## src/rtl/tinker_rf_pkg.sv

```systemverilog
`timescale 1ns/1ps
`default_nettype none
// ============================================================================
//  Package     : tinker_rf_pkg
//  Description : Shared constants for the Tinker register-file access path:
//                register-file command codes, controller FSM encoding and
//                default datapath widths.
//  Revision    : 1.0 - initial release
// ============================================================================
package tinker_rf_pkg;

  // Default datapath geometry: 64-bit registers, 32 entries
  localparam int DEFAULT_DATA_WIDTH = 64;
  localparam int DEFAULT_IDX_WIDTH  = 5;

  // Register-file command codes carried on rf_ctrl
  localparam logic [1:0] RF_CMD_HOLD = 2'b00;
  localparam logic [1:0] RF_CMD_RD1  = 2'b01;
  localparam logic [1:0] RF_CMD_RD2  = 2'b10;
  localparam logic [1:0] RF_CMD_WR   = 2'b11;

  // Controller FSM encoding
  typedef enum logic [1:0] {
    ST_IDLE     = 2'd0,
    ST_RD_ISSUE = 2'd1,
    ST_OP_HOLD  = 2'd2
  } rf_state_t;

endpackage : tinker_rf_pkg
`default_nettype wire

```

## src/rtl/regfile_access_controller_if.sv

```systemverilog
`timescale 1ns/1ps
`default_nettype none
// ============================================================================
//  Interface   : regfile_access_controller_if
//  Description : Bundles the operand-read request stream, the operand return
//                stream, the writeback request and the register-file command
//                bus around the register-file access controller.
//                master : the controller itself
//                slave  : decode/execute stages plus the register file
//  Revision    : 1.0 - initial release
// ============================================================================
interface regfile_access_controller_if
  import tinker_rf_pkg::*;
#(
  parameter int DATA_WIDTH = DEFAULT_DATA_WIDTH,
  parameter int IDX_WIDTH  = DEFAULT_IDX_WIDTH
);

  // Operand-read request (decode -> controller)
  logic                  rd_req_valid;
  logic                  rd_req_ready;
  logic                  rd_req_two;
  logic [IDX_WIDTH-1:0]  rd_req_idx_a;
  logic [IDX_WIDTH-1:0]  rd_req_idx_b;

  // Operand return (controller -> execute)
  logic                  op_valid;
  logic                  op_ready;
  logic [DATA_WIDTH-1:0] op_a;
  logic [DATA_WIDTH-1:0] op_b;

  // Writeback request (execute -> controller)
  logic                  wb_valid;
  logic                  wb_ready;
  logic [IDX_WIDTH-1:0]  wb_idx;
  logic [DATA_WIDTH-1:0] wb_data;

  // Register-file command bus and output latches
  logic [1:0]            rf_ctrl;
  logic [DATA_WIDTH-1:0] rf_port_1;
  logic [DATA_WIDTH-1:0] rf_port_2;
  logic [DATA_WIDTH-1:0] rf_out_1;
  logic [DATA_WIDTH-1:0] rf_out_2;

  modport master (
    input  rd_req_valid, rd_req_two, rd_req_idx_a, rd_req_idx_b,
    output rd_req_ready,
    output op_valid, op_a, op_b,
    input  op_ready,
    input  wb_valid, wb_idx, wb_data,
    output wb_ready,
    output rf_ctrl, rf_port_1, rf_port_2,
    input  rf_out_1, rf_out_2
  );

  modport slave (
    output rd_req_valid, rd_req_two, rd_req_idx_a, rd_req_idx_b,
    input  rd_req_ready,
    input  op_valid, op_a, op_b,
    output op_ready,
    output wb_valid, wb_idx, wb_data,
    input  wb_ready,
    input  rf_ctrl, rf_port_1, rf_port_2,
    output rf_out_1, rf_out_2
  );

endinterface : regfile_access_controller_if
`default_nettype wire

```

## src/rtl/regfile_access_controller.sv

```systemverilog
`timescale 1ns/1ps
`default_nettype none
// ============================================================================
//  Module      : regfile_access_controller
//  Description : Initiator side of the 2-bit register-file command bus.
//                Arbitrates writebacks (priority) against operand reads,
//                issues one registered command per cycle and returns the
//                read operands on a valid/ready stream. A read occupies
//                IDLE -> RD_ISSUE -> OP_HOLD; writes may issue from IDLE or
//                while operands are held, never alongside a read command.
//  Revision    : 1.0 - initial release
// ============================================================================
module regfile_access_controller
  import tinker_rf_pkg::*;
#(
  parameter int DATA_WIDTH = DEFAULT_DATA_WIDTH,
  parameter int IDX_WIDTH  = DEFAULT_IDX_WIDTH
) (
  input  logic                        clk,
  input  logic                        reset,
  regfile_access_controller_if.master bus
);

  localparam int PAD_WIDTH = DATA_WIDTH - IDX_WIDTH;

  rf_state_t             state;
  rf_state_t             next_state;

  // Command slot: what the register file samples at the end of this cycle
  logic [1:0]            slot_ctrl;
  logic [DATA_WIDTH-1:0] slot_port_1;
  logic [DATA_WIDTH-1:0] slot_port_2;
  logic [1:0]            slot_ctrl_nxt;
  logic [DATA_WIDTH-1:0] slot_port_1_nxt;
  logic [DATA_WIDTH-1:0] slot_port_2_nxt;

  // Request type of the read in flight; selects whether op_b is meaningful
  logic                  two_req;
  logic                  two_req_nxt;

  logic                  rd_ready;
  logic                  wb_rdy;
  logic                  wb_fire;
  logic                  rd_fire;

  logic                  op_vld;
  logic [DATA_WIDTH-1:0] op_a_val;
  logic [DATA_WIDTH-1:0] op_b_val;

  // State, command slot and request-type registers
  always_ff @(posedge clk) begin
    if (reset) begin
      state       <= ST_IDLE;
      slot_ctrl   <= RF_CMD_HOLD;
      slot_port_1 <= '0;
      slot_port_2 <= '0;
      two_req     <= 1'b0;
    end else begin
      state       <= next_state;
      slot_ctrl   <= slot_ctrl_nxt;
      slot_port_1 <= slot_port_1_nxt;
      slot_port_2 <= slot_port_2_nxt;
      two_req     <= two_req_nxt;
    end
  end

  // Arbitration, next state and next command slot; the slot falls back to
  // HOLD so a read command is live for exactly the RD_ISSUE cycle and the
  // output latches stay frozen through OP_HOLD.
  always_comb begin
    next_state      = state;
    slot_ctrl_nxt   = RF_CMD_HOLD;
    slot_port_1_nxt = '0;
    slot_port_2_nxt = '0;
    two_req_nxt     = two_req;
    rd_ready        = 1'b0;
    wb_rdy          = 1'b0;
    wb_fire         = 1'b0;
    rd_fire         = 1'b0;

    case (state)
      ST_IDLE: begin
        wb_rdy   = 1'b1;
        rd_ready = !bus.wb_valid;
        wb_fire  = bus.wb_valid;
        rd_fire  = bus.rd_req_valid && rd_ready;
        if (wb_fire) begin
          slot_ctrl_nxt   = RF_CMD_WR;
          slot_port_1_nxt = bus.wb_data;
          slot_port_2_nxt = {{PAD_WIDTH{1'b0}}, bus.wb_idx};
        end else if (rd_fire) begin
          slot_ctrl_nxt   = bus.rd_req_two ? RF_CMD_RD2 : RF_CMD_RD1;
          slot_port_1_nxt = {{PAD_WIDTH{1'b0}}, bus.rd_req_idx_a};
          slot_port_2_nxt = bus.rd_req_two ? {{PAD_WIDTH{1'b0}}, bus.rd_req_idx_b}
                                           : '0;
          two_req_nxt     = bus.rd_req_two;
          next_state      = ST_RD_ISSUE;
        end
      end

      ST_RD_ISSUE: begin
        next_state = ST_OP_HOLD;
      end

      ST_OP_HOLD: begin
        // Writes leave the latches untouched, so they may drain while the
        // consumer stalls without disturbing the held operands.
        wb_rdy  = 1'b1;
        wb_fire = bus.wb_valid;
        if (wb_fire) begin
          slot_ctrl_nxt   = RF_CMD_WR;
          slot_port_1_nxt = bus.wb_data;
          slot_port_2_nxt = {{PAD_WIDTH{1'b0}}, bus.wb_idx};
        end
        if (bus.op_ready) begin
          next_state = ST_IDLE;
        end
      end

      default: begin
        next_state = ST_IDLE;
      end
    endcase
  end

  // Operand return; driven straight from the stable register-file latches
  always_comb begin
    op_vld   = 1'b0;
    op_a_val = '0;
    op_b_val = '0;
    if (state == ST_OP_HOLD) begin
      op_vld   = 1'b1;
      op_a_val = bus.rf_out_1;
      op_b_val = two_req ? bus.rf_out_2 : '0;
    end
  end

  assign bus.rd_req_ready = rd_ready;
  assign bus.wb_ready     = wb_rdy;
  assign bus.op_valid     = op_vld;
  assign bus.op_a         = op_a_val;
  assign bus.op_b         = op_b_val;
  assign bus.rf_ctrl      = slot_ctrl;
  assign bus.rf_port_1    = slot_port_1;
  assign bus.rf_port_2    = slot_port_2;

endmodule : regfile_access_controller
`default_nettype wire

```

## src/flat_wrapper.sv

```systemverilog
// flat-port wrapper written by rule: the top's interface ports become plain ports
module regfile_access_controller_flat import tinker_rf_pkg::*;
#(
  parameter int DATA_WIDTH = DEFAULT_DATA_WIDTH,
  parameter int IDX_WIDTH  = DEFAULT_IDX_WIDTH
)
  (clk, reset, bus_rd_req_valid, bus_rd_req_two, bus_rd_req_idx_a, bus_rd_req_idx_b, bus_rd_req_ready, bus_op_valid, bus_op_a, bus_op_b, bus_op_ready, bus_wb_valid, bus_wb_idx, bus_wb_data, bus_wb_ready, bus_rf_ctrl, bus_rf_port_1, bus_rf_port_2, bus_rf_out_1, bus_rf_out_2);
  regfile_access_controller_if #(.DATA_WIDTH(DATA_WIDTH), .IDX_WIDTH(IDX_WIDTH)) bus_i ();
  input  logic clk;
  input  logic reset;
  input wire logic [$bits(bus_i.rd_req_valid)-1:0] bus_rd_req_valid;
  input wire logic [$bits(bus_i.rd_req_two)-1:0] bus_rd_req_two;
  input wire logic [$bits(bus_i.rd_req_idx_a)-1:0] bus_rd_req_idx_a;
  input wire logic [$bits(bus_i.rd_req_idx_b)-1:0] bus_rd_req_idx_b;
  output wire logic [$bits(bus_i.rd_req_ready)-1:0] bus_rd_req_ready;
  output wire logic [$bits(bus_i.op_valid)-1:0] bus_op_valid;
  output wire logic [$bits(bus_i.op_a)-1:0] bus_op_a;
  output wire logic [$bits(bus_i.op_b)-1:0] bus_op_b;
  input wire logic [$bits(bus_i.op_ready)-1:0] bus_op_ready;
  input wire logic [$bits(bus_i.wb_valid)-1:0] bus_wb_valid;
  input wire logic [$bits(bus_i.wb_idx)-1:0] bus_wb_idx;
  input wire logic [$bits(bus_i.wb_data)-1:0] bus_wb_data;
  output wire logic [$bits(bus_i.wb_ready)-1:0] bus_wb_ready;
  output wire logic [$bits(bus_i.rf_ctrl)-1:0] bus_rf_ctrl;
  output wire logic [$bits(bus_i.rf_port_1)-1:0] bus_rf_port_1;
  output wire logic [$bits(bus_i.rf_port_2)-1:0] bus_rf_port_2;
  input wire logic [$bits(bus_i.rf_out_1)-1:0] bus_rf_out_1;
  input wire logic [$bits(bus_i.rf_out_2)-1:0] bus_rf_out_2;
  assign bus_i.rd_req_valid = bus_rd_req_valid;
  assign bus_i.rd_req_two = bus_rd_req_two;
  assign bus_i.rd_req_idx_a = bus_rd_req_idx_a;
  assign bus_i.rd_req_idx_b = bus_rd_req_idx_b;
  assign bus_rd_req_ready = bus_i.rd_req_ready;
  assign bus_op_valid = bus_i.op_valid;
  assign bus_op_a = bus_i.op_a;
  assign bus_op_b = bus_i.op_b;
  assign bus_i.op_ready = bus_op_ready;
  assign bus_i.wb_valid = bus_wb_valid;
  assign bus_i.wb_idx = bus_wb_idx;
  assign bus_i.wb_data = bus_wb_data;
  assign bus_wb_ready = bus_i.wb_ready;
  assign bus_rf_ctrl = bus_i.rf_ctrl;
  assign bus_rf_port_1 = bus_i.rf_port_1;
  assign bus_rf_port_2 = bus_i.rf_port_2;
  assign bus_i.rf_out_1 = bus_rf_out_1;
  assign bus_i.rf_out_2 = bus_rf_out_2;
  regfile_access_controller #(.DATA_WIDTH(DATA_WIDTH), .IDX_WIDTH(IDX_WIDTH)) u_core (.clk(clk), .reset(reset), .bus(bus_i));
endmodule
```

## config.mk

```make
export PLATFORM = ihp-sg13g2
export DESIGN_NAME = regfile_access_controller_flat
export DESIGN_NICKNAME = d
export VERILOG_FILES = /design/src/rtl/tinker_rf_pkg.sv /design/src/rtl/regfile_access_controller_if.sv /design/src/rtl/regfile_access_controller.sv /design/src/flat_wrapper.sv
export SDC_FILE = /design/constraint.sdc
export NUM_CORES = 1
export LEC_CHECK = 0
export ABC_CLOCK_PERIOD_IN_PS = 1100
export BUFFER_PORTS_ARGS = -buffer_cell sg13g2_buf_2
export CAP_MARGIN = 20
export CORE_MARGIN = 24
export CORE_UTILIZATION = 36
export DETAILED_ROUTE_END_ITERATION = 7
export GPL_ROUTABILITY_DRIVEN = 0
export GPL_TIMING_DRIVEN = 0
export PLACE_DENSITY = 0.83
export SYNTH_ARGS = -nofsm -noshare
export SYNTH_HDL_FRONTEND = slang
export SYNTH_SLANG_ARGS = --single-unit
```

## constraint.sdc

```tcl
create_clock -name clk -period 1.1 [get_ports clk]
set_input_delay 0.055 -clock clk [delete_from_list [all_inputs] [get_ports clk]]
set_output_delay 0.055 -clock clk [all_outputs]
set_load 0.03 [all_outputs]
```

## ihp-sg13g2_excerpts/config.mk

```make
# Excerpt of ihp-sg13g2/config.mk
# The design's config.mk overrides what is set with ?=.
export DONT_USE_CELLS += \
sg13g2_lgcp_1 \
sg13g2_sighold \
sg13g2_slgcp_1 \
sg13g2_dfrbp_2
export IO_PLACER_V ?= Metal2
export IO_PLACER_H ?= Metal3
export CORE_MARGIN ?= 17.5
export PLACE_DENSITY ?= 0.65
export MIN_ROUTING_LAYER    ?= Metal2
export MAX_ROUTING_LAYER    ?= Metal5
```

## ihp-sg13g2_excerpts/tech.lef

```lef
# Excerpt of ihp-sg13g2/lef/sg13g2_tech.lef
LAYER Metal1
  TYPE ROUTING ;
  DIRECTION HORIZONTAL ;
  PITCH 0.42 ;
  WIDTH 0.16 ;
END Metal1
LAYER Metal2
  TYPE ROUTING ;
  DIRECTION VERTICAL ;
  PITCH 0.48 ;
  WIDTH 0.20 ;
END Metal2
LAYER Metal3
  TYPE ROUTING ;
  DIRECTION HORIZONTAL ;
  PITCH 0.42 ;
  WIDTH 0.20 ;
END Metal3
LAYER Metal4
  TYPE ROUTING ;
  DIRECTION VERTICAL ;
  PITCH 0.48 ;
  WIDTH 0.20 ;
END Metal4
LAYER Metal5
  TYPE ROUTING ;
  DIRECTION HORIZONTAL ;
  PITCH 0.42 ;
  WIDTH 0.20 ;
END Metal5
# Excerpt of ihp-sg13g2/lef/sg13g2_stdcell.lef
SITE CoreSite
  CLASS CORE ;
  SIZE 0.48 BY 3.78 ;
END CoreSite
```

## ihp-sg13g2_excerpts/setRC.tcl

```tcl
# Excerpt of ihp-sg13g2/setRC.tcl
# Resistance in kohm and capacitance in pF, per um of wire. Final timing uses extracted values instead.
set_layer_rc -layer Metal2 -resistance 2.53519E-03 -capacitance 1.69121E-04
set_layer_rc -layer Metal3 -resistance 1.54329E-03 -capacitance 1.82832E-04
set_layer_rc -layer Metal4 -resistance 6.31424E-04 -capacitance 1.66454E-04
set_layer_rc -layer Metal5 -resistance 6.84051E-04 -capacitance 8.57431E-05
set_wire_rc -signal -resistance 2.07259E-03 -capacitance 1.73072E-04
set_wire_rc -clock -resistance 2.48603E-03 -capacitance 1.44812E-04
```

## ihp-sg13g2_excerpts/cells.lib

```liberty
/* An excerpt, not the whole library; the values are those that the flow read. It holds, for a
   selection of cell families, the type with the most total area after synthesis of run 1. Some
   cells of the worst setup path after synthesis of run 1 are included. Some of that path's arcs
   have their delay table, with only the index points near the path's slews and loads. Other cells,
   attributes and tables are omitted. */
/* ihp-sg13g2/lib/sg13g2_stdcell_typ_1p20V_25C.lib */
library (sg13g2_stdcell_typ_1p20V_25C) {
  delay_model : table_lookup;
  capacitive_load_unit (1,pf);
  leakage_power_unit : "1pW";
  time_unit : "1ns";
  voltage_unit : "1V";
  input_threshold_pct_fall : 50;
  input_threshold_pct_rise : 50;
  nom_temperature : 25;
  nom_voltage : 1.2;
  output_threshold_pct_fall : 50;
  output_threshold_pct_rise : 50;
  slew_lower_threshold_pct_fall : 20;
  slew_lower_threshold_pct_rise : 20;
  slew_upper_threshold_pct_fall : 80;
  slew_upper_threshold_pct_rise : 80;
  operating_conditions (sg13g2_stdcell_typ_1p20V_25C) {
    process : 1;
    temperature : 25;
    voltage : 1.2;
  }
  lu_table_template (TIMING_DELAY_7x7ds1) {
    variable_1 : input_net_transition;
    variable_2 : total_output_net_capacitance;
  }
  cell (sg13g2_and2_1) {
    area : 9.072;
    cell_leakage_power : 137.61;
    pin (X) {
      direction : "output";
      function : "(A*B)";
      max_capacitance : 0.3;
      timing () {
        related_pin : "B";
        timing_sense : positive_unate;
        timing_type : combinational;
        cell_rise (TIMING_DELAY_7x7ds1) {
          index_1 ("0.0186, 0.0966, 0.174");
          index_2 ("0.001, 0.0234, 0.039, 0.0648");
          values ( \
            "0.0708644, 0.139707, 0.183297, 0.254913", \
            "0.101782, 0.171414, 0.21506, 0.286705", \
            "0.12286, 0.19369, 0.237393, 0.309169" \
          );
        }
      }
    }
    pin (A) {
      direction : "input";
      capacitance : 0.00254256;
    }
    pin (B) {
      direction : "input";
      capacitance : 0.00253612;
    }
  }
  cell (sg13g2_buf_1) {
    area : 7.2576;
    cell_leakage_power : 110.317;
    pin (X) {
      direction : "output";
      function : "A";
      max_capacitance : 0.3;
    }
    pin (A) {
      direction : "input";
      capacitance : 0.00226339;
    }
  }
  cell (sg13g2_buf_2) {
    area : 9.072;
    pin (X) {
      direction : "output";
      function : "A";
      max_capacitance : 0.6;
      timing () {
        related_pin : "A";
        timing_sense : positive_unate;
        timing_type : combinational;
        cell_rise (TIMING_DELAY_7x7ds1) {
          index_1 ("0.0186, 0.0966");
          index_2 ("0.001, 0.0468");
          values ( \
            "0.0560683, 0.126202", \
            "0.0935084, 0.164723" \
          );
        }
      }
    }
    pin (A) {
      direction : "input";
      capacitance : 0.00261926;
    }
  }
  cell (sg13g2_buf_4) {
    area : 14.5152;
    pin (X) {
      direction : "output";
      function : "A";
      max_capacitance : 1.2;
      timing () {
        related_pin : "A";
        timing_sense : positive_unate;
        timing_type : combinational;
        cell_rise (TIMING_DELAY_7x7ds1) {
          index_1 ("0.0186, 0.0966");
          index_2 ("0.001, 0.0936");
          values ( \
            "0.0708627, 0.146472", \
            "0.112562, 0.189354" \
          );
        }
      }
    }
    pin (A) {
      direction : "input";
      capacitance : 0.00370215;
    }
  }
  cell (sg13g2_dfrbpq_1) {
    area : 48.9888;
    cell_leakage_power : 510.516;
    pin (Q) {
      direction : "output";
      function : "IQ";
      max_capacitance : 0.3;
      timing () {
        related_pin : "CLK";
        timing_sense : non_unate;
        timing_type : rising_edge;
        cell_rise (TIMING_DELAY_7x7ds1) {
          index_1 ("0.0186, 0.0966");
          index_2 ("0.001, 0.0234");
          values ( \
            "0.156312, 0.221556", \
            "0.193883, 0.259702" \
          );
        }
      }
    }
    pin (CLK) {
      direction : "input";
      capacitance : 0.00276968;
    }
    pin (D) {
      direction : "input";
      capacitance : 0.00141962;
    }
    pin (RESET_B) {
      direction : "input";
      capacitance : 0.00508666;
    }
    ff (IQ,IQN) {
      clear : "RESET_B'";
      clocked_on : "CLK";
      next_state : "D";
    }
  }
  cell (sg13g2_nor2b_2) {
    area : 12.7008;
    pin (Y) {
      direction : "output";
      function : "!(A+!B_N)";
      max_capacitance : 0.6;
      timing () {
        related_pin : "B_N";
        timing_sense : positive_unate;
        timing_type : combinational;
        cell_rise (TIMING_DELAY_7x7ds1) {
          index_1 ("0.0186, 0.0966");
          index_2 ("0.001, 0.0468, 0.078");
          values ( \
            "0.0785573, 0.213982, 0.30378", \
            "0.116584, 0.252127, 0.34221" \
          );
        }
      }
    }
    pin (A) {
      direction : "input";
      capacitance : 0.00567165;
    }
    pin (B_N) {
      direction : "input";
      capacitance : 0.00268047;
    }
  }
  cell (sg13g2_o21ai_1) {
    area : 9.072;
    cell_leakage_power : 126.64;
    pin (Y) {
      direction : "output";
      function : "!((A1+A2)*B1)";
      max_capacitance : 0.3;
    }
    pin (A1) {
      direction : "input";
      capacitance : 0.00337155;
    }
    pin (A2) {
      direction : "input";
      capacitance : 0.0033406;
    }
    pin (B1) {
      direction : "input";
      capacitance : 0.00320963;
    }
  }
}
```

### Use of the excerpt's cells after synthesis of run 1

Cells by type:

| library cell | count | area (um^2) |
|---|---|---|
| dfrbpq_1 | 74 | 3625.2 |
| and2_1 | 189 | 1714.6 |
| buf_1 | 65 | 471.7 |
| buf_2 | 16 | 145.2 |
| o21ai_1 | 12 | 108.9 |
| buf_4 | 1 | 14.5 |
| nor2b_2 | 1 | 12.7 |
| other types (14) | 41 | 348.4 |
| all cells | 399 | 6441.1 |

### Worst setup path after synthesis of run 1, arc by arc

Ideal clock, no wire load.

| launch | value |
|---|---|
| path type | register to output |
| launch clock arrival | 0.0000 ns |

Arc by arc:

| library cell | pins | transitions | input transition (ns) | load (pF) | cell delay (ns) | arrival at the output (ns) |
|---|---|---|---|---|---|---|
| dfrbpq_1 | CLK to Q | rise to rise | 0.0000 | 0.0081 | 0.1680 | 0.1680 |
| nor2b_2 | B_N to Y | rise to rise | 0.0444 | 0.0098 | 0.1173 | 0.2853 |
| and2_1 | B to X | rise to rise | 0.0663 | 0.0039 | 0.0986 | 0.3839 |
| buf_4 | A to X | rise to rise | 0.0308 | 0.0263 | 0.0981 | 0.4820 |
| buf_2 | A to X | rise to rise | 0.0436 | 0.0259 | 0.1064 | 0.5884 |
| and2_1 | B to X | rise to rise | 0.0640 | 0.0300 | 0.1766 | 0.7650 |

| end of the path | value |
|---|---|
| arrival | 0.7650 ns |
| data required time | 1.0450 ns |
| setup slack | 0.2800 ns |

==> impl_metrics.env, run 1 <==
export IMPL_outcome="finished, violations left"
export IMPL_violations="max-fanout violations, negative setup slack"
export IMPL_wl_per_cell_um=46.8
export IMPL_clk_path_buf_depth=2
export IMPL_grt_pass1_wl_mm=61.4
export IMPL_setup_viol=136
export IMPL_metal2_usage_pct=43.5
export IMPL_fmaxAchievable_mhz=719
export IMPL_worst_pin_slew_ps=194
export IMPL_finalInstanceArea_um2=16300
export IMPL_crit_type="flop to output port"
export IMPL_synth_area_um2=6440
export IMPL_rows=34
export IMPL_antenna_found_initial=0
export IMPL_busiest_layer="Metal2"
export IMPL_finalHoldViolCount=0
export IMPL_placed_area_um2=11300
export IMPL_ys_seq_area_share_pct=56.3
export IMPL_cts_tree="done"
export IMPL_die_h_um=182
export IMPL_grt_use_total_pct=18.3
export IMPL_cp_end_kind="output port"
export IMPL_netlist_area_leader_share_pct=56.3
export IMPL_finClkSkew_ps=2.35
export IMPL_crit_path_start_kind="flop"
export IMPL_timing_hold_ws_ps=243
export IMPL_firstDrtPassIters=5
export IMPL_grt_util_metal3_pct=28.1
export IMPL_cts_sinks=74
export IMPL_timing_rr_start="u_core.state[0]$_SDFFE_PP0P_"
export IMPL_yosys_area_top_type="dfrbpq_1"
export IMPL_p_leak_nw=344
export IMPL_die_area_um2=33000
export IMPL_syn_avg_cell_area_um2=16.1
export IMPL_cts_htree_levels=4
export IMPL_syn_to_final_growth_pct=153
export IMPL_taps=0
export IMPL_clockRootBuffer="buf_4"
export IMPL_ys_warnings_count=1
export IMPL_insertion_delay_ps=340
export IMPL_drtAntennaViolNets=0
export IMPL_p_total_w=0.00719
export IMPL_drv_fanout=1
export IMPL_crit_fanout=8
export IMPL_final_core_util_pct=94.9
export IMPL_period_share_pct=126
export IMPL_cts_buffers=17
export IMPL_die_x_um=182
export IMPL_ys_seq_elements=74
export IMPL_drt_first_iter_violations=711
export IMPL_startpoint="u_core.state[1]$_SDFFE_PP0P_"
export IMPL_relSlewSlack_pct=92.2
export IMPL_grt_overflow_total=0
export IMPL_num_vias=6126
export IMPL_clkSlewWorstSetupHoldPaths_ps=40
export IMPL_num_io_pins=474
export IMPL_min_from="bus_wb_data[18]"
export IMPL_drv_cap=0
export IMPL_antenna_cells=0
export IMPL_period_needed_ps=1390
export IMPL_grt_max_degree=17
export IMPL_synth_distinct_cells=21
export IMPL_cp_data_required_time_ps=1040
export IMPL_crit_arrival_ps=1340
export IMPL_drv_slew=0
export IMPL_layout_setup_ws_ps=-290
export IMPL_syn_inst=399
export IMPL_ys_flop_type="dfrbpq_1"
export IMPL_yosysMostFrequentCell="and2_1"
export IMPL_portBuffers=414
export IMPL_drive_above_1_share_pct=47.1
export IMPL_wl_mm=51.1
export IMPL_grt_util_metal4_pct=3.47
export IMPL_power_density_nw_per_um2=442
export IMPL_coreArea_um2=17100
export IMPL_place_hpwl_mm=30.5
export IMPL_fin_tns_setup_ps=-28980
export IMPL_hp_class="primary input to flop"
export IMPL_worst_ir_drop_vdd_uv=15200
export IMPL_finalNetCount=1300
export IMPL_vias_per_cell=5.62
export IMPL_grt_pass1_vias=5852
export IMPL_start_util_pct=37.6
export IMPL_drcViolationCount=0
export IMPL_yosys_top_cells_area="dfrbpq_1, and2_1, buf_1, buf_2, o21ai_1"
export IMPL_rsz0062_at_grt="true"
export IMPL_synth_common_cells="and2_1, dfrbpq_1, buf_1, buf_2, inv_1"
==> power by group <==
group          switching (W)  total, W  internal (W)
combinational       0.000750   0.00147      0.000719
clock               0.000808   0.00192       0.00111
sequential         0.0000303   0.00380       0.00377
total                0.00159   0.00719       0.00560
==> path summary, 6_finish.rpt <==
path                                                             to  slack [ps]  cells past startpoint
worst max-delay path                                   bus_op_b[39]        -290                      8
worst min-delay path            u_core.bus.rf_port_1[18]$_SDFF_PP0_         240                      3
worst max register to register  u_core.bus.rf_port_1[23]$_SDFF_PP0_         -10                      9
worst min register to register         u_core.state[1]$_SDFFE_PP0P_         360                      2
==> registers in the layout (all words and copies together), names as in the netlist <==
name and cells:
u_core.bus.rf_ctrl 2, u_core.bus.rf_port_1 64, u_core.bus.rf_port_2 5, u_core.state 2, u_core.two_req 1
==> final cells by class <==
cell class	count	area, um^2
clock inverters	6	32.7
clock buffers	17	392
flip-flops and latches	74	3630
plain buffers	83	1070
fillers	301	869
multi-input cells	226	2110
inverters	13	70.8
tie cells	133	965
repair buffers	539	8010
==> per-layer routing <==
metal | part of all wire, % | vias to the layer above | wire (um)
Metal1 | - | 2456 | -
Metal2 | 47 | 3130 | 24100
Metal3 | 43 | 514 | 21900
Metal4 | 9.2 | 26 | 4680
Metal5 | 0.83 | - | 422
==> placed cells by master (no fill, tap or decap), drive strengths merged, types with 2 or more instances in the layout <==
cell         instances
buf                554
and2               189
dlygate4sd3         84
tiehi               74
dfrbpq              74
tielo               59
inv                 19
o21ai               12
nand3               10
nand2                4
nor2b                3
nor2                 2
nand2b               2
==> stage by stage <==
step,setup WS (ps),instances
global route,-352,1091
detailed placement,-218,966
CTS,-206,1084
finish,-290,1091
global placement,129,944
floorplan,280,530
==> critical path, cell delays in order, from the launching register on <==
cell and delay (ps):
dfrbpq_1 190, nor2b_2 140, and2_2 130, buf_8 80, buf_16 80, buf_8 80
buf_16 70, and2_2 120, buf_8 90
==> kinds of logic (layout without fill, tap and decap cells) <==
kind of cell / Yosys count / count (layout) / share of synthesized area (%)
buffers and inverters: 97 / 658 / 11.6
AO/OA/AOI/OAI: 13 / 13 / 1.83
AND/OR/NAND/NOR: 213 / 213 / 30.0
other: 2 / 133 / 0.225
flip-flops: 74 / 74 / 56.3
==> timing repair <==
action                                  CTS  global route
endpoints found under the hold margin    73             0
setup buffers                            10             9
hold buffers                             85             0
pin swaps                               117            12
gates resized for setup                 336            58
endpoints found under the setup margin  134           170
Power figures use the tool's default switching activity.
==> inputs of run 2 (changes only) <==
==> constraint.sdc (replaced) <==
create_clock -name clk -period 1.1 [get_ports clk]
set_input_delay 0.165 -clock clk [delete_from_list [all_inputs] [get_ports clk]]
set_output_delay 0.165 -clock clk [all_outputs]
set_load 0.03 [all_outputs]
==> impl_metrics.env, run 2 (same netlist as run 1, synthesis figures left out) <==
export IMPL_antenna_found_initial=0
export IMPL_die_h_um=182
export IMPL_die_x_um=182
export IMPL_rsz0062_at_grt="true"
export IMPL_path_common_cell="buf_8"
export IMPL_num_vias=5992
export IMPL_clk_path_buf_depth=2
export IMPL_drive_above_1_share_pct=49.3
export IMPL_fmaxAchievable_mhz=682
export IMPL_die_area_um2=33000
export IMPL_outcome="finished, violations left"
export IMPL_wl_per_cell_um=47.3
export IMPL_p_leak_nw=348
export IMPL_antenna_cells=0
export IMPL_dr_wl_metal3_mm=21.6
export IMPL_cp_end_kind="output port"
export IMPL_cts_tree="done"
export IMPL_r2r_slack_ps=20
export IMPL_finalHoldViolCount=0
export IMPL_crit_path_max_incr_delay_ps=190
export IMPL_drtAntennaViolNets=0
export IMPL_start_util_pct=37.6
export IMPL_grt_max_degree=17
export IMPL_finClkSkew_ps=6.33
export IMPL_min_path_cells=3
export IMPL_drv_slew=0
export IMPL_finalNetCount=1282
export IMPL_layout_setup_ws_ps=-366
export IMPL_clockRootBuffer="buf_4"
export IMPL_wl_mm=50.7
export IMPL_drv_fanout=1
export IMPL_grt_use_total_pct=18.5
export IMPL_crit_chain="nor2b_2, and2_2, buf_8, buf_16, buf_8, buf_16, and2_1, buf_8"
export IMPL_drcViolationCount=0
export IMPL_insertion_delay_ps=340
export IMPL_taps=0
export IMPL_vias_per_cell=5.58
export IMPL_final_common_cell="buf_2"
export IMPL_multi_input_area_um2=2130
export IMPL_period_share_pct=133
export IMPL_route_metal4_wl_mm=4.71
export IMPL_seq_area_um2=3630
export IMPL_largest_reg_flops=64
export IMPL_crit_arrival_ps=1300
export IMPL_coreArea_um2=17100
export IMPL_drv_cap=0
export IMPL_reg2reg_depth=9
export IMPL_worst_pin_slew_ps=191
export IMPL_clkSlewWorstSetupHoldPaths_ps=30
export IMPL_hp_class="primary input to flop"
export IMPL_final_core_util_pct=93.7
export IMPL_cts_buffers=17
export IMPL_drt_first_iter_violations=764
export IMPL_worst_ir_drop_vdd_uv=9100
export IMPL_p_total_w=0.00716
export IMPL_cts_sinks=74
export IMPL_num_io_pins=474
export IMPL_cp_data_required_time_ps=940
export IMPL_crit_fanout=8
export IMPL_portBuffers=414
export IMPL_crit_path_start_kind="flop"
export IMPL_grt_pass1_wl_mm=61.6
export IMPL_place_hpwl_mm=30.5
export IMPL_rows=34
export IMPL_period_needed_ps=1470
export IMPL_fill_cells=332
export IMPL_wl_metal2_mm=24.2
export IMPL_final_cell_mix="buf_2, buf_8, and2_1, tiehi, dfrbpq_1"
export IMPL_violations="max-fanout violations, negative setup slack"
export IMPL_setup_viol=130
export IMPL_cts_htree_levels=4
export IMPL_firstDrtPassIters=4
export IMPL_relSlewSlack_pct=92.4
export IMPL_slowest_stage="dfrbpq_2"
export IMPL_grt_overflow_total=0
export IMPL_power_density_nw_per_um2=446
export IMPL_syn_to_final_growth_pct=149
export IMPL_crit_type="flop to output port"
export IMPL_grt_pass1_vias=5765
-- run 2: cell types whose count changed in the layout (fill, tap and decap cells not counted), moves of 4 or more --
cell           before  now
buf_2             294  298
and2_1            157  147
buf_1              76   70
dlygate4sd3_1      84   69
and2_2             32   42
-- run 2: worst max-delay path, delay by kind of cell, from the launching register on --
family	cells	cell delay [ps]
buffers and inverters	5	420
flip-flops	1	190
AND/OR/NAND/NOR	3	370
-- run 2: worst paths after layout --
check                                             startpoint                                   to
worst min-delay path                          bus_wb_data[2]   u_core.bus.rf_port_1[2]$_SDFF_PP0_
worst max register to register  u_core.state[0]$_SDFFE_PP0P_  u_core.bus.rf_port_1[30]$_SDFF_PP0_
worst max-delay path            u_core.state[1]$_SDFFE_PP0P_                         bus_op_b[48]
worst min register to register  u_core.state[0]$_SDFFE_PP0P_         u_core.state[1]$_SDFFE_PP0P_
-- run 2: routing by layer --
metal	GRT usage [%]	vias up	share of wire, %
Metal1	-	2420	-
Metal5	0	-	0.43
Metal4	2.55	25	9.3
Metal2	44.6	3012	48
Metal3	28.8	535	43
-- run 2: cell type report --
| type | count | area share [%] |
|---|---|---|
| Inverter | 13 | 0.440 |
| Tie cell | 133 | 6.01 |
| Clock buffer | 17 | 2.44 |
| Sequential cell | 74 | 22.6 |
| Multi-Input combinational cell | 226 | 13.3 |
| Clock inverter | 6 | 0.203 |
| Timing Repair Buffer | 522 | 48.7 |
| Buffer | 82 | 6.37 |
-- run 2: metrics by stage --
stage	TNS, ps	hold WS, ps	setup slack [ps]	cell area, um^2	cells
4_1_cts	-34700	0.320	-316	15700	1067
3_3_place_gp	0	315	19.4	11100	944
6_report	-37720	32.7	-366	16100	1073
3_5_place_dp	-18150	316	-260	11300	966
5_1_grt	-45890	17.0	-429	16100	1073
2_1_floorplan	0	218	170	7390	530
-- run 2: where the power goes --
part | internal, W | total [W] | switching [W]
registers | 0.00377 | 0.00380 | 0.0000300
clock network | 0.00111 | 0.00192 | 0.000809
logic | 0.000695 | 0.00144 | 0.000741
-- run 2: what timing repair did --
item                                    4_1_cts  5_1_grt
setup buffers                                10       10
gates resized for setup                     341       70
hold buffers                                 69        0
endpoints found under the hold margin        66        0
endpoints found under the setup margin      140      153
pin swaps                                   117        8
==> inputs of run 3 (changes only) <==
- CORE_ASPECT_RATIO: default -> 1.75
- SKIP_LAST_GASP: default -> 1
==> impl_metrics.env, run 3 (same netlist as run 1, synthesis figures left out) <==
export IMPL_crit_arrival_ps=1230
export IMPL_cts_htree_levels=4
export IMPL_antenna_cells=0
export IMPL_wl_mm=42.8
export IMPL_layout_setup_ws_ps=-293
export IMPL_num_io_pins=474
export IMPL_power_density_nw_per_um2=543
export IMPL_final_core_util_pct=85.9
export IMPL_cts_sinks=74
export IMPL_drcViolationCount=0
export IMPL_fill_cells=515
export IMPL_grt_use_total_pct=16.7
export IMPL_drv_fanout=1
export IMPL_hp_class="primary input to flop"
export IMPL_clkSlewWorstSetupHoldPaths_ps=30
export IMPL_crit_type="flop to output port"
export IMPL_portBuffers=414
export IMPL_relSlewSlack_pct=93.2
export IMPL_largest_reg_flops=64
export IMPL_period_needed_ps=1390
export IMPL_start_util_pct=36.7
export IMPL_syn_to_final_growth_pct=134
export IMPL_crit_path_start_kind="flop"
export IMPL_p_leak_nw=391
export IMPL_grt_pass1_vias=5051
export IMPL_worst_ir_drop_vdd_uv=10200
export IMPL_clockRootBuffer="buf_8"
export IMPL_drive_above_1_share_pct=50.4
export IMPL_cts_buffers=17
export IMPL_die_h_um=225
export IMPL_clk_path_buf_depth=2
export IMPL_drt_first_iter_violations=427
export IMPL_metal2_usage_pct=37.2
export IMPL_grt_util_metal3_pct=27.1
export IMPL_timing_hold_ws_ps=14.9
export IMPL_antenna_found_initial=0
export IMPL_finClkSkew_ps=13.4
export IMPL_die_area_um2=33500
export IMPL_taps=0
export IMPL_finalNetCount=1218
export IMPL_grt_max_degree=17
export IMPL_insertion_delay_ps=300
export IMPL_drv_slew=0
export IMPL_setup_viol=153
export IMPL_firstDrtPassIters=5
export IMPL_cts_tree="done"
export IMPL_final_cell_mix="buf_2, and2_1, buf_8, buf_1, tiehi"
export IMPL_cp_data_required_time_ps=940
export IMPL_die_x_um=149
export IMPL_final_common_cell="buf_2"
export IMPL_rsz0062_at_grt="true"
export IMPL_drv_cap=0
export IMPL_period_share_pct=127
export IMPL_cp_end_kind="output port"
export IMPL_grt_overflow_total=0
export IMPL_rows=46
export IMPL_fin_tns_setup_ps=-31160
export IMPL_wl_per_cell_um=42.4
export IMPL_num_vias=5094
export IMPL_crit_fanout=8
export IMPL_violations="max-fanout violations, negative setup slack"
export IMPL_grt_util_metal4_pct=3.52
export IMPL_grt_pass1_wl_mm=54.6
export IMPL_worst_pin_slew_ps=170
export IMPL_place_hpwl_mm=29.6
export IMPL_outcome="finished, violations left"
export IMPL_drtAntennaViolNets=0
export IMPL_coreArea_um2=17500
export IMPL_busiest_layer="Metal2"
export IMPL_finalHoldViolCount=0
export IMPL_fmaxAchievable_mhz=718
export IMPL_vias_per_cell=5.05
-- run 3: changes by cell type in the layout (fill, tap and decap cells not counted), sizes merged --
| cell | previous run | this run |
|---|---|---|
| buf | 552 | 556 |
| dlygate4sd3 | 69 | 1 |
-- run 3: repair_timing --
action                     CTS  global route
setup endpoints to repair  143           143
gates resized for setup    313            52
hold buffers                 0             1
pin swaps                   93            29
setup buffers               10            10
hold endpoints to repair     0             1
-- run 3: cell type report --
| cell class | instances | area (um^2) | area share [%] |
|---|---|---|---|
| Timing Repair Buffer | 457 | 6450 | 42.9 |
| Sequential cell | 74 | 3630 | 24.1 |
| Multi-Input combinational cell | 226 | 2110 | 14.0 |
| Buffer | 83 | 1040 | 6.93 |
| Tie cell | 133 | 965 | 6.41 |
| Clock buffer | 17 | 749 | 4.98 |
| Inverter | 13 | 70.8 | 0.470 |
| Clock inverter | 6 | 32.7 | 0.217 |
-- run 3: stage by stage --
step | setup slack, ps | area (um^2) | total power, W | std cells
global route | -357 | 15100 | 0.00835 | 1009
global placement | -8.95 | 11100 | 0.00470 | 944
floorplan | 170 | 7390 | 0.00430 | 530
detailed placement | -313 | 11300 | 0.00473 | 966
finish | -293 | 15100 | 0.00817 | 1009
CTS | -282 | 14600 | 0.00796 | 999
-- run 3: final timing paths --
path | endpoint | slack [ps] | depth (start not counted) | start
max | bus_op_b[26] | -290 | 8 | u_core.state[1]$_SDFFE_PP0P_
min | u_core.bus.rf_port_1[40]$_SDFF_PP0_ | 10 | 2 | bus_wb_data[40]
max reg2reg | u_core.bus.rf_port_1[9]$_SDFF_PP0_ | -60 | 8 | u_core.state[0]$_SDFFE_PP0P_
min reg2reg | u_core.state[1]$_SDFFE_PP0P_ | 330 | 2 | u_core.state[0]$_SDFFE_PP0P_
-- run 3: metal layers --
layer,routed length (um),up-vias
Metal3,20400,325
Metal4,3330,10
Metal1,-,2296
Metal2,19000,2463
Metal5,102,-
-- run 3: worst max-delay path, cell delays in order (launching register included) --
cell	delay, ps
dfrbpq_1	180
nor2b_2	120
and2_1	120
buf_8	90
buf_16	80
buf_16	70
buf_16	70
and2_2	120
buf_8	90
-- run 3: power breakdown --
part | total (W) | internal [W] | switching [W]
combinational | 0.00120 | 0.000553 | 0.000645
clock | 0.00317 | 0.00219 | 0.000977
sequential | 0.00380 | 0.00378 | 0.0000242
